**config.mk**
```make
export PLATFORM = ihp-sg13g2
export DESIGN_NAME = mux_arb_nx1_flat
export DESIGN_NICKNAME = d
export VERILOG_FILES = /design/src/rtl/mux_arb_nx1_if.sv /design/src/rtl/mux_arb_nx1.sv /design/src/flat_wrapper.sv
export SDC_FILE = /design/constraint.sdc
export NUM_CORES = 1
export LEC_CHECK = 0
export BUFFER_PORTS_ARGS = -buffer_cell sg13g2_buf_2
export CELL_PAD_IN_SITES_DETAIL_PLACEMENT = 1
export CELL_PAD_IN_SITES_GLOBAL_PLACEMENT = 2
export CORE_MARGIN = 25
export CORE_UTILIZATION = 25
export CTS_CLUSTER_SIZE = 4
export DETAILED_ROUTE_END_ITERATION = 10
export GPL_TIMING_DRIVEN = 1
export PLACE_DENSITY = 0.84
export SKIP_LAST_GASP = 1
export SLEW_MARGIN = 20
export SYNTH_ARGS = -nofsm -noshare
export SYNTH_HDL_FRONTEND = slang
export SYNTH_SLANG_ARGS = --single-unit
export TNS_END_PERCENT = 30
```
**constraint.sdc**
```tcl
create_clock -name CLK -period 0.9 [get_ports CLK]
set_input_delay 0 -clock CLK [delete_from_list [all_inputs] [get_ports CLK]]
set_output_delay 0 -clock CLK [all_outputs]
set_load 0.1 [all_outputs]
```
**src/rtl/mux_arb_nx1_if.sv**
```systemverilog
// Channel bundle for mux_arb_nx1: N flattened input channels in, one registered word out.
// The slave modport is the mux's view; master is the view of whatever drives it.
interface mux_arb_nx1_if #(
   parameter int WIDTH = 32,
   parameter int N     = 4
);
   localparam int SW = (N > 1) ? $clog2(N) : 1;

   logic [N*WIDTH-1:0] I;
   logic [N-1:0]       IV;
   logic [N-1:0]       IR;
   logic [SW-1:0]      S;
   logic [WIDTH-1:0]   Y;
   logic               YV;
   logic               YR;
   logic [SW-1:0]      G;

   modport master (
      output I, IV, S, YR,
      input  IR, Y, YV, G
   );

   modport slave (
      input  I, IV, S, YR,
      output IR, Y, YV, G
   );
endinterface

```
**src/rtl/mux_arb_nx1.sv**
```systemverilog
// N:1 channel mux with a single registered output stage.
// MODE 0 selects by S; MODE 1 grants round-robin, starting after the last granted channel.
module mux_arb_nx1 #(
   parameter int WIDTH = 32,
   parameter int N     = 4,
   parameter int MODE  = 0
) (
   input  logic         CLK,
   input  logic         RSTn,
   mux_arb_nx1_if.slave bus
);
   localparam int          SW = (N > 1) ? $clog2(N) : 1;
   localparam int unsigned NU = N;

   typedef enum logic {
      ST_EMPTY = 1'b0,
      ST_FULL  = 1'b1
   } state_t;

   state_t           state_q, state_d;
   logic [WIDTH-1:0] y_q, y_d;
   logic [SW-1:0]    g_q, g_d;
   logic [SW-1:0]    ptr_q, ptr_d;

   logic [SW-1:0]    cand;
   logic             cand_vld;
   logic             cand_iv;
   logic [WIDTH-1:0] cand_data;
   logic [N-1:0]     ir_vec;
   logic             slot_open;
   logic             in_xfer;
   logic             out_xfer;

   assign slot_open = (state_q == ST_EMPTY) | bus.YR;
   assign out_xfer  = (state_q == ST_FULL) & bus.YR;

   always_comb begin : cand_sel
      logic           found;
      int unsigned    idx;
      logic [SW-1:0]  idx_s;
      cand     = '0;
      cand_vld = 1'b0;
      found    = 1'b0;
      idx      = 0;
      idx_s    = '0;
      if (MODE == 0) begin
         cand     = bus.S;
         cand_vld = (32'(bus.S) < NU);
      end else begin
         // Search (ptr+1) mod N upward with wrap; first valid channel wins.
         for (int unsigned off = 1; off <= NU; off++) begin
            idx = 32'(ptr_q) + off;
            if (idx >= NU) idx = idx - NU;
            idx_s = SW'(idx);
            if (!found && bus.IV[idx_s]) begin
               found = 1'b1;
               cand  = idx_s;
            end
         end
         cand_vld = found;
      end
   end

   always_comb begin : cand_mux
      cand_data = '0;
      cand_iv   = 1'b0;
      ir_vec    = '0;
      for (int unsigned k = 0; k < NU; k++) begin
         if (cand == SW'(k)) begin
            cand_data = bus.I[k*WIDTH +: WIDTH];
            cand_iv   = bus.IV[k];
            ir_vec[k] = slot_open & cand_vld;
         end
      end
   end

   assign in_xfer = cand_vld & cand_iv & slot_open;

   always_comb begin : next_state
      state_d = state_q;
      y_d     = y_q;
      g_d     = g_q;
      ptr_d   = ptr_q;
      if (in_xfer) begin
         state_d = ST_FULL;
         y_d     = cand_data;
         g_d     = cand;
         if (MODE == 1) ptr_d = cand;
      end else if (out_xfer) begin
         state_d = ST_EMPTY;
      end
   end

   always_ff @(posedge CLK or negedge RSTn) begin
      if (!RSTn) begin
         state_q <= ST_EMPTY;
         y_q     <= '0;
         g_q     <= '0;
         ptr_q   <= SW'(N - 1);
      end else begin
         state_q <= state_d;
         y_q     <= y_d;
         g_q     <= g_d;
         ptr_q   <= ptr_d;
      end
   end

   assign bus.Y  = y_q;
   assign bus.YV = (state_q == ST_FULL);
   assign bus.G  = g_q;
   assign bus.IR = ir_vec;
endmodule

```
**src/flat_wrapper.sv**
```systemverilog
// flat-port wrapper written by rule: the top's interface ports become plain ports
module mux_arb_nx1_flat 
#(
   parameter int WIDTH = 32,
   parameter int N     = 4,
   parameter int MODE  = 0
)
  (CLK, RSTn, bus_I, bus_IV, bus_S, bus_YR, bus_IR, bus_Y, bus_YV, bus_G);
  mux_arb_nx1_if #(.WIDTH(WIDTH), .N(N)) bus_i ();
  input  logic CLK;
  input  logic RSTn;
  input wire logic [$bits(bus_i.I)-1:0] bus_I;
  input wire logic [$bits(bus_i.IV)-1:0] bus_IV;
  input wire logic [$bits(bus_i.S)-1:0] bus_S;
  input wire logic [$bits(bus_i.YR)-1:0] bus_YR;
  output wire logic [$bits(bus_i.IR)-1:0] bus_IR;
  output wire logic [$bits(bus_i.Y)-1:0] bus_Y;
  output wire logic [$bits(bus_i.YV)-1:0] bus_YV;
  output wire logic [$bits(bus_i.G)-1:0] bus_G;
  assign bus_i.I = bus_I;
  assign bus_i.IV = bus_IV;
  assign bus_i.S = bus_S;
  assign bus_i.YR = bus_YR;
  assign bus_IR = bus_i.IR;
  assign bus_Y = bus_i.Y;
  assign bus_YV = bus_i.YV;
  assign bus_G = bus_i.G;
  mux_arb_nx1 #(.WIDTH(WIDTH), .N(N), .MODE(MODE)) u_core (.CLK(CLK), .RSTn(RSTn), .bus(bus_i));
endmodule
```
* After elaboration in Yosys (flattened, before gate mapping)
Index checks and enable logic that the tools add are counted.
** Word-level totals
- Memories :: 0
- Bits of input ports :: 137
- Latch bits :: 0
- RAM bits :: 0
- Bits in registers :: 35
- ROM bits :: 0
- Logic and storage cells :: 26
** Operators by class
- Reduce and logical (&&, ||, !) cells :: 2
- Muxes and demuxes :: 14
- Magnitude comparators :: 0
- Bitwise operators :: 4
- Shift-type cells :: 0
- $mul :: 0
- $add $sub $neg :: 0
- Divide/modulo/power cells :: 0
- Equality and inequality tests :: 3
** Operator list (number)
- $mux 32 :: 4
- $mux 1 :: 10
- $eq 2x2->1 const B :: 2
- $and 1x1->1 :: 2
- $eq 2x1->1 const B :: 1
- $logic_not 2->1 :: 1
- $reduce_bool 2->1 :: 1
- $not 1->1 :: 1
- $or 1x1->1 :: 1

* Logic depth before layout (Yosys ltp)
Gate-level depths: netlist (run 1).
- Word-level depth :: 7
- Mapped depth :: 6
- Depth with buffers taken out :: 4

* Worst setup path before layout (run 1)
OpenSTA, ideal clock, no wires.
- Path type :: reg-to-output
- Start point :: reg u_core.state_q, in the netlist u_core.bus.YV
- End point :: out bus_IR[0]
- Slack :: -0.585 ns
- Stages on the path, launching flop included :: 3
- Arrival time :: 1.485 ns
- Required time :: 0.900 ns
- Path buffers :: 0
- Cells stage by stage :: dfrbpq_1 > nor2b_1 > nor3_1
** Between the ends
- Longest elaborated chain between the ends :: 3
** RTL lines
- start, declared :: RTL line mux_arb_nx1.sv:20 : state_t state_q, state_d;
- start signal, assigned :: RTL line mux_arb_nx1.sv:101 : state_q <= state_d;
- $not 1->1 :: RTL line mux_arb_nx1.sv:34 : assign slot_open = (state_q == ST_EMPTY) | bus.YR;
- $or 1x1->1 :: RTL line mux_arb_nx1.sv:34
- $mux 1 :: RTL line mux_arb_nx1.sv:69 : if (cand == SW'(k)) begin
- end, declared :: RTL line flat_wrapper.sv:16 : output wire logic [$bits(bus_i.IR)-1:0] bus_IR;
No other way between the ends.

* Worst setup path after layout (run 1)
- Start point :: reg u_core.state_q, in the netlist u_core.bus.YV
- End point :: reg u_core.y_q[9], in the netlist u_core.bus.Y[9]
** Between the ends
- Longest elaborated chain between the ends :: 3
** RTL lines
- $not 1->1 :: RTL line mux_arb_nx1.sv:34
- $or 1x1->1 :: RTL line mux_arb_nx1.sv:34
- $and 1x1->1 :: RTL line mux_arb_nx1.sv:77 : assign in_xfer = cand_vld & cand_iv & slot_open;
- end signal, assigned :: RTL line mux_arb_nx1.sv:102 : y_q <= y_d;
- end, declared :: RTL line mux_arb_nx1.sv:21 : logic [WIDTH-1:0] y_q, y_d;
No other way between the ends.
A chain may end at the register's enable or synchronous reset.

==> metrics.md, run 1 <==
| Metric | Value |
|---|---|
| Status | finished, violations left |
| Failing checks | negative setup slack |
| TritonCTS buffer count | 9 |
| Die H | 175 um |
| Total power | 6.22 mW |
| Worst skew pair latency | 230 ps |
| Synth Instances | 127 |
| Post-route ant nets | 0 |
| Post-synth top area cell | dfrbpq_1 |
| CP max stage cell | dfrbpq_2 |
| PortBufs | 175 |
| Setup ws final | -8.02 ps |
| Vias per Instance | 5.27 |
| Initial antenna violation count | 0 |
| Fmax | 1100 MHz |
| Aggregate global routing overflow | 0 |
| Die ar. | 30600 um2 |
| Crit end category | register |
| Yosys top cell area share | 43.9% |
| Placed cells | 323 |
| Period utilisation layout | 101% |
| Root Buffer | buf_4 |
| Cells along the critical path | nand2b_2 > nand3_1 > nand2_2 > buf_8 > buf_2 > mux2_1 |
| Share of cells above drive strength 1 | 60.1% |
| CTS tree | done |
| Slew HR | 90.8% |
| Vias in the first global route | 2159 |
| Initial Utilization | 26.0% |
| Detailed Routing Iterations Pass 1 | 4 |
| Max incr delay on CP | 190 ps |
| CTS max path bufs | 2 |
| DRC viols | 0 |
| Synth unique cells | 17 |
| Worst slew pin tran | 232 ps |
| Core area | 15000 um2 |
| Worst endpoint required time | 1010 ps |
| Placed cell area | 5790 um2 |
| Synth Warn # | 1 |
| Starting DRC count in detailed routing | 54 |
| CTS Sinks | 35 |
| Sequential area share after synthesis | 43.9% |
| Final Cell Area | 6070 um2 |
| Storage element area | 1720 um2 |
| Multi-input logic area | 2010 um2 |
| RSZ-0062 raised after global routing | yes |
| Final Util | 40.3% |
| Final Hold Viols | 0 |
| Max-fanout violation count | 0 |
| Hold Crit Class | in -> reg |
| Setup_tns | -29.6 ps |
| Final non-filler cell total | 343 |
| Row count | 32 |
| Synth top cells by count | mux2_1 (36), dfrbpq_1 (35), mux4_1 (32), buf_1 (4), buf_8 (4) |
| Gr usage total | 5.89% |
| Final net count | 477 |
| Die width | 175 um |
| Setup Viol. Count Final | 9 |
| Synth top area cells | dfrbpq_1 (44%), mux4_1 (31%), mux2_1 (17%), buf_8 (2.4%), buf_16 (1.2%) |
| Ports | 176 |
| Post-Syn Nets | 264 |
| Clk slew on worst S/H paths | 40 ps |
| Routed wire length | 13600 um |
| Ys flop type | dfrbpq_1 |
| WP buf/inv | 2 |
| Pins over their slew limit | 0 |
| Synth Area per Inst | 30.7 um2 |
| Pleak | 582 nW |
| Most numerous cell in the Yosys netlist | mux2_1 |
| Well Taps | 0 |
| Layout area overhead | 55.4% |
| # diodes | 0 |
| First-pass GRT wire length | 18800 um |
| # Max-Cap Violations | 0 |
| Routability cong. | 0.634 |
| Final Skew | 4.52 ps |
| Register bit total from synthesis | 35 |
| Crit path time final | 908 ps |
| Peak VDD IR | 12100 uV |
| Pwr dens | 1030 nW/um2 |
| CP Class | reg -> reg |
| Largest net degree at the start of global routing | 9 |
| CP max FO | 5 |
| Hold_ws | 53.2 ps |
| H-tree depth | 3 |
| CP arrival | 1020 ps |
| Final-layout fill cell count | 1014 |
| WL per Instance | 39.8 um |
| Vias | 1809 |
| HPWL Detailed | 12100 um |
| Top delay family on crit path | simple AND/OR/NAND/NOR gates |
| Post-synthesis cell area | 3900 um2 |
| Pre-CTS setup slack | -109 ps |
| Startpoint class of the critical path | register |
==> sequential cells by signal, summed over array words and instances (netlist names) <==
register,flops
u_core.bus.G,2
u_core.bus.YV,1
u_core.bus.Y,32
==> worst min-delay path, cell delays in order <==
cell     delay, ps
buf_2           60
nor2b_1         60
or2_1          120
==> where the power goes <==
part | switching (mW) | internal [mW] | total, mW
Clock | 0.376 | 0.382 | 0.759
Combinational | 1.85 | 0.885 | 2.74
Sequential | 0.128 | 2.60 | 2.73
==> final cells by class <==
cell class / instances / share of cell area (%)
Timing Repair Buffer: 213 / 35.9
Sequential cell: 35 / 28.3
Clock buffer: 9 / 2.15
Multi-Input combinational cell: 80 / 33.1
Inverter: 1 / 0.0897
Clock inverter: 5 / 0.449
==> cells in the final DEF (no fill, tap or decap), drive strengths merged <==
cell	synthesis	final
or2	1	1
buf	11	221
nand3b	1	1
nand2	3	3
dlygate4sd3	0	1
nand2b	1	1
nor3	2	2
mux4	32	32
nor2b	1	1
nand3	1	1
mux2	36	36
and3	2	2
dfrbpq	35	35
inv	1	6
==> cell families (layout without fill, tap and decap cells) <==
family / count (synthesis) / in the layout / synth area share [%]
muxes: 68 / 68 / 48.0
DFF: 35 / 35 / 43.9
and+or+nand+nor: 12 / 12 / 3.16
buffers and inverters: 12 / 228 / 4.93
==> path summary, 6_finish.rpt <==
| check | startpoint | to | slack, ps | cells after the start |
|---|---|---|---|---|
| max | u_core.bus.YV | u_core.bus.Y[9] | -8 | 6 |
| min | bus_YR | u_core.bus.YV | 50 | 3 |
| max reg2reg | u_core.bus.YV | u_core.bus.Y[9] | -8 | 6 |
| min reg2reg | u_core.bus.G[0] | u_core.bus.G[0] | 300 | 2 |
| max in group asynchronous | RSTn | u_core.bus.Y[29] | 230 | 3 |
| min in group asynchronous | RSTn | u_core.bus.Y[0] | 380 | 2 |
==> what timing repair did <==
action / in CTS / in global routing
pin swaps: 1 / 1
setup buffers: 3 / 2
gates resized for setup: 4 / 1
hold buffers: 0 / 1
setup endpoints to repair: 32 / 34
hold endpoints to repair: 0 / 1
==> metal layers <==
metal	vias up	wire length, um	global-route usage, %
Metal5	-	0	0
Metal4	0	0	0
Metal3	0	7160	11.1
Metal2	796	6490	12.6
Metal1	1013	-	-
(Power assumes the default switching activity.)
==> run 2, diff against run 1 <==
==> constraint.sdc (replaced) <==
create_clock -name CLK -period 0.9 [get_ports CLK]
set_input_delay 0 -clock CLK [delete_from_list [all_inputs] [get_ports CLK]]
set_output_delay 0 -clock CLK [all_outputs]
set_load 0.02 [all_outputs]
==> run 2 against run 1 <==
The run now ends clean. Utilization fell by 0.98 points. Die area is the same. Critical path depth unchanged. Combinational power fell by 44%. Register-to-register slack hardly changed. Clock-buffer cell count unchanged. Cell count is 2.0% lower. Non-clock buffer count is 7 lower. Sequential cell count is the same. First-iteration DRC count rose by 5.6%. Sequential share of layout area is 0.70 points higher. Worst hold slack lost 33 ps. Largest power group is now sequential cells.
==> metrics.md, run 2 (same netlist as run 1, synthesis figures left out) <==
| Metric | Value |
|---|---|
| Worst slew pin tran | 248 ps (+16.9 ps) |
| Crit end category | register |
| Aggregate global routing overflow | 0 (unchanged) |
| Ports | 176 (unchanged) |
| RSZ-0062 raised after global routing | yes |
| Detailed Routing Iterations Pass 1 | 3 (-1) |
| Die H | 175 um (unchanged) |
| CTS Sinks | 35 (unchanged) |
| Setup Viol. Count Final | 0 (-9) |
| Final Skew | 6.35 ps (+1.83 ps) |
| CP arrival | 1010 ps (about the same) |
| WL per Instance | 41.7 um (+4.7%) |
| Pins over their slew limit | 0 (unchanged) |
| CTS max path bufs | 2 (unchanged) |
| Well Taps | 0 (unchanged) |
| H-tree depth | 3 (unchanged) |
| Die width | 175 um (unchanged) |
| Slew HR | 90.1% (-0.67 points) |
| Max incr delay on CP | 190 ps (about the same) |
| Placed cell area | 5660 um2 (-2.3%) |
| Gr usage total | 6.14% (+0.25 points) |
| Root Buffer | buf_4 |
| Fmax | 1120 MHz (+1.5%) |
| PortBufs | 175 (unchanged) |
| Startpoint class of the critical path | register |
| Worst endpoint required time | 1010 ps (about the same) |
| Most frequent cells in the layout | buf_2 (184), mux2_1 (36), dfrbpq_1 (34) |
| Routed wire length | 14000 um (+2.6%) |
| Row count | 32 (unchanged) |
| Placed cells | 319 (-1.2%) |
| Initial antenna violation count | 0 (unchanged) |
| Die ar. | 30600 um2 (unchanged) |
| Peak VDD IR | 16700 uV (+37%) |
| Layout area overhead | 51.7% |
| Crit path time final | 894 ps (-13.7 ps) |
| Cells along the critical path | nand2b_2 > nand3b_1 > nand2_2 > buf_8 > buf_2 > mux2_1 |
| CP Class | reg -> reg |
| Share of cells above drive strength 1 | 61.6% (+1.5 points) |
| Routability cong. | 0.621 (-2.0%) |
| Vias | 1843 (+1.9%) |
| Vias per Instance | 5.49 (+4.0%) |
| Vias in the first global route | 2222 (+2.9%) |
| CP max FO | 7 (+2) |
| Final net count | 470 (-1.5%) |
| TritonCTS buffer count | 9 (unchanged) |
| Worst skew pair latency | 230 ps (about the same) |
| Final Util | 39.4% (-0.98 points) |
| # diodes | 0 (unchanged) |
| Hold Crit Class | in -> reg |
| Clk slew on worst S/H paths | 40 ps (about the same) |
| Setup ws final | 5.63 ps (+13.7 ps) |
| Final Cell Area | 5920 um2 (-2.4%) |
| Initial Utilization | 26.0% (unchanged) |
| Period utilisation layout | 99.4% (-1.5 points) |
| Max-fanout violation count | 0 (unchanged) |
| Largest net degree at the start of global routing | 9 (unchanged) |
| Status | complete, no violations |
| CTS tree | done |
| # Max-Cap Violations | 0 (unchanged) |
| Hold path depth | 3 (unchanged) |
| Setup_tns | 0 ps (+29.6 ps) |
| Pre-CTS setup slack | -89.4 ps (+20.0 ps) |
| First-pass GRT wire length | 19600 um (+4.2%) |
| R2r worst-path depth | 6 (unchanged) |
| DRC viols | 0 (unchanged) |
| Starting DRC count in detailed routing | 57 (+5.6%) |
| Max reg flops | 32 (unchanged) |
| Post-route ant nets | 0 (unchanged) |
| Core area | 15000 um2 (unchanged) |
| Commonest non-fill, non-tap cell in the layout | buf_2 |
| CP max stage cell | dfrbpq_2 |
| Pleak | 589 nW (+1.2%) |
| Hold_ws | 20.1 ps (-33.1 ps) |
| Total power | 5.03 mW (-19%) |
| Final Hold Viols | 0 (unchanged) |
| Pwr dens | 850 nW/um2 (-17%) |
| Final non-filler cell total | 336 (-2.0%) |
| HPWL Detailed | 12400 um (+2.3%) |
[run 2: cell count changes in the layout (fill, tap and decap cells not counted), sizes merged]
cell	change
dlygate4sd3	-1
buf	-6
[run 2: repair_timing]
action                                  in CTS  in global routing
setup buffers                                3                  0
hold buffers                                 0                  0
resized for setup                            4                  4
hold endpoints to repair                     0                  0
pin swaps                                    1                  1
endpoints found under the setup margin      31                 37
[run 2: layer usage]
metal,up-vias,GRT usage [%],wire (um)
Metal1,995,-,-
Metal2,848,14.5,7260
Metal3,0,10.5,6740
Metal4,0,0,0
Metal5,-,0,0
[run 2: worst max-delay path, delay by kind of cell (launching register included)]
family                 cells  cell delay [ps]
and+or+nand+nor            3              230
muxes                      1              160
DFF                        1              190
buffers and inverters      2              200
[run 2: worst paths after layout]
kind,slack (ps),to,startpoint
max reg2reg,6,u_core.bus.Y[17],u_core.bus.YV
min,20,u_core.bus.YV,bus_YR
max,6,u_core.bus.Y[17],u_core.bus.YV
min reg2reg,300,u_core.bus.G[0],u_core.bus.G[0]
min in group asynchronous,30,u_core.bus.Y[5],RSTn
max in group asynchronous,580,u_core.bus.Y[11],RSTn
[run 2: area by class of cell]
type / instances / area, um2
Clock buffer: 9 / 131
Inverter: 1 / 5.44
Clock inverter: 5 / 27.2
Fill cell: 1037 / 9120
Timing Repair Buffer: 206 / 2040
Multi-Input combinational cell: 80 / 2000
Sequential cell: 35 / 1720
[run 2: power by group]
part | internal [mW] | switching (mW) | total [mW]
sequential | 2.60 | 0.134 | 2.73
clock | 0.382 | 0.380 | 0.762
combinational | 0.859 | 0.676 | 1.54
==> run 3, diff against run 2 <==
--- a/config.mk
+++ b/config.mk
@@ -12,7 +12,7 @@
 export CORE_UTILIZATION = 25
 export CTS_CLUSTER_SIZE = 4
 export DETAILED_ROUTE_END_ITERATION = 10
-export GPL_TIMING_DRIVEN = 1
+export GPL_TIMING_DRIVEN = 0
 export PLACE_DENSITY = 0.84
 export SKIP_LAST_GASP = 1
 export SLEW_MARGIN = 20
==> run 3 against run 2 <==
The flow now finishes with violations (negative setup slack). Clock skew is 1.7 ps higher. Wire length grew 3.9%. Via count grew 0.33%. Final area is 2.6% higher. Register-to-register slack lost 70 ps. Global-route usage grew 0.24 points. Maximum frequency is 7.7% lower. Critical path depth grew 1. Die area stayed put. Worst setup slack lost 74 ps. Critical path type unchanged. Highest routed layer is now Metal4.
==> metrics.md, run 3 (same netlist as run 1, synthesis figures left out) <==
| Metric | Value |
|---|---|
| Status | finished, violations left |
| Failing checks | negative setup slack |
| Hold Crit Class | in -> reg |
| Clk pwr share | 15.5% (+0.3 points) |
| Share of cells above drive strength 1 | 60.5% (-1.1 points) |
| Vias | 1849 (+0.33%) |
| TritonCTS buffer count | 9 (unchanged) |
| CP max FO | 8 (+1) |
| Final Skew | 8.01 ps (+1.67 ps) |
| # Max-Cap Violations | 0 (unchanged) |
| Final non-filler cell total | 342 (+1.8%) |
| Internal power | 3.88 mW (+1.1%) |
| Switch share | 23.8% (+0.18 points) |
| First-pass GRT wire length | 20500 um (+4.6%) |
| Detailed Routing Iterations Pass 1 | 4 (+1) |
| Fmax | 1030 MHz (-7.7%) |
| PortBufs | 175 (unchanged) |
| Logic pwr share | 31.1% (+0.6 points) |
| HPWL Detailed | 12600 um (+2.3%) |
| Ports | 176 (unchanged) |
| Setup ws final | -68.5 ps (-74.2 ps) |
| Max-fanout violation count | 0 (unchanged) |
| Worst endpoint required time | 1010 ps (about the same) |
| Commonest non-fill, non-tap cell in the layout | buf_2 |
| Final-layout fill cell count | 1029 (-0.77%) |
| CTS max path bufs | 2 (unchanged) |
| Peak VDD IR | 9600 uV (-42%) |
| Max reg flops | 32 (unchanged) |
| CTS Sinks | 35 (unchanged) |
| Crit path time final | 969 ps (+74.2 ps) |
| RSZ-0062 raised after global routing | yes |
| Most frequent cells in the layout | buf_2 (179), mux2_1 (36), dfrbpq_1 (34) |
| CP Class | reg -> reg |
| Switching pwr | 1.22 mW (+2.2%) |
| Gr usage total | 6.38% (+0.24 points) |
| Initial Utilization | 26.0% (unchanged) |
| Die ar. | 30600 um2 (unchanged) |
| Clk slew on worst S/H paths | 50 ps (about the same) |
| Setup Viol. Count Final | 21 (+21) |
| Placed cells | 319 (unchanged) |
| Period utilisation layout | 108% (+8.2 points) |
| Worst skew pair latency | 230 ps (about the same) |
| Die width | 175 um (unchanged) |
| Well Taps | 0 (unchanged) |
| Routed wire length | 14600 um (+3.9%) |
| Pleak | 581 nW (-1.2%) |
| Reg power frac | 53.5% (-0.8 points) |
| Slew HR | 90.1% (about the same) |
| Pwr dens | 840 nW/um2 (-1.2%) |
| Final net count | 476 (+1.3%) |
| Vias in the first global route | 2286 (+2.9%) |
| Aggregate global routing overflow | 0 (unchanged) |
| Row count | 32 (unchanged) |
| Vias per Instance | 5.41 (-1.4%) |
| H-tree depth | 3 (unchanged) |
| # diodes | 0 (unchanged) |
| Die H | 175 um (unchanged) |
| Initial antenna violation count | 0 (unchanged) |
| CP arrival | 1080 ps (+70 ps) |
| Layout area overhead | 55.6% |
| Setup_tns | -1020 ps (-1020 ps) |
| Final Hold Viols | 0 (unchanged) |
| Root Buffer | buf_4 |
| WL per Instance | 42.5 um (+2.1%) |
| Worst slew pin tran | 247 ps (-0.986 ps) |
| Routability cong. | 0.598 (-3.7%) |
| Pins over their slew limit | 0 (unchanged) |
| CTS tree | done |
| DRC viols | 0 (unchanged) |
| Largest net degree at the start of global routing | 9 (unchanged) |
| Crit end category | register |
| Core area | 15000 um2 (unchanged) |
| Starting DRC count in detailed routing | 71 (+25%) |
| Startpoint class of the critical path | register |
| Post-route ant nets | 0 (unchanged) |
run 3: cell count changes in the layout (fill, tap and decap cells not counted):
cell,change
buf_1,+5
buf_2,-5
buf_4,+4
buf_16,+3
buf_8,-2
dlygate4sd3_1,+1
run 3: worst paths after layout:
check | startpoint | endpoint | slack [ps] | depth (start not counted)
max | u_core.bus.YV | u_core.bus.Y[0] | -70 | 7
min | bus_YR | u_core.bus.YV | 10 | 3
max reg2reg | u_core.bus.YV | u_core.bus.Y[0] | -70 | 7
min reg2reg | u_core.bus.G[0] | u_core.bus.G[0] | 300 | 2
max in group asynchronous | RSTn | u_core.bus.Y[8] | 350 | 4
min in group asynchronous | RSTn | u_core.bus.YV | 350 | 3
run 3: power groups by stage:
| stage | clock network (mW) | logic, mW | registers [mW] |
|---|---|---|---|
| 6_report | 0.789 | 1.58 | 2.73 |
| 5_1_grt | 0.906 | 1.70 | 2.77 |
| 4_1_cts | 0.817 | 1.60 | 2.73 |
| 3_5_place_dp | 0 | 1.50 | 2.74 |
| 3_3_place_gp | 0 | 1.46 | 2.74 |
| 2_1_floorplan | 0 | 0.567 | 2.95 |
run 3: critical path: stages (launching register included):
cell	delay (ps)
dfrbpq_2	190
nand2b_2	40
nand3b_1	130
nand2_2	90
buf_8	100
buf_16	70
buf_16	70
mux2_1	160
run 3: metrics by stage:
| stage | area (um2) | setup WS [ps] | power [mW] | util [%] | hold WS [ps] |
|---|---|---|---|---|---|
| floorplan | 3900 | 9.74 | 3.52 | - | 97.0 |
| global placement | 5490 | -172 | 4.20 | 36.5 | 215 |
| detailed placement | 5610 | -727 | 4.25 | 37.3 | 221 |
| CTS | 6040 | -46.8 | 5.15 | 40.2 | 4.72 |
| global route | 6070 | -140 | 5.37 | 40.4 | 5.20 |
| finish | 6070 | -68.5 | 5.10 | 40.4 | 13.5 |
run 3: per-layer routing:
layer	share of wire [%]	routed length [um]	global-route usage, %
Metal2	49	7190	14.3
Metal5	0	0	0
Metal4	0.51	74	0
Metal3	50	7280	11.5
run 3: what timing repair did:
| action | CTS | global route |
|---|---|---|
| setup endpoints to repair | 38 | 36 |
| hold buffers | 1 | 0 |
| pin swaps | 2 | 0 |
| setup buffers | 8 | 1 |
| resized for setup | 30 | 1 |
| hold endpoints to repair | 1 | 0 |
run 3: final cells by class:
type                            count  area, um2  share of cell area [%]
Buffer                             10        196                    3.23
Clock buffer                        9        131                    2.15
Clock inverter                      5       27.2                   0.448
Inverter                            1       5.44                  0.0896
Multi-Input combinational cell     80       2000                    32.9
Sequential cell                    35       1720                    28.3
Timing Repair Buffer              202       2000                    33.0
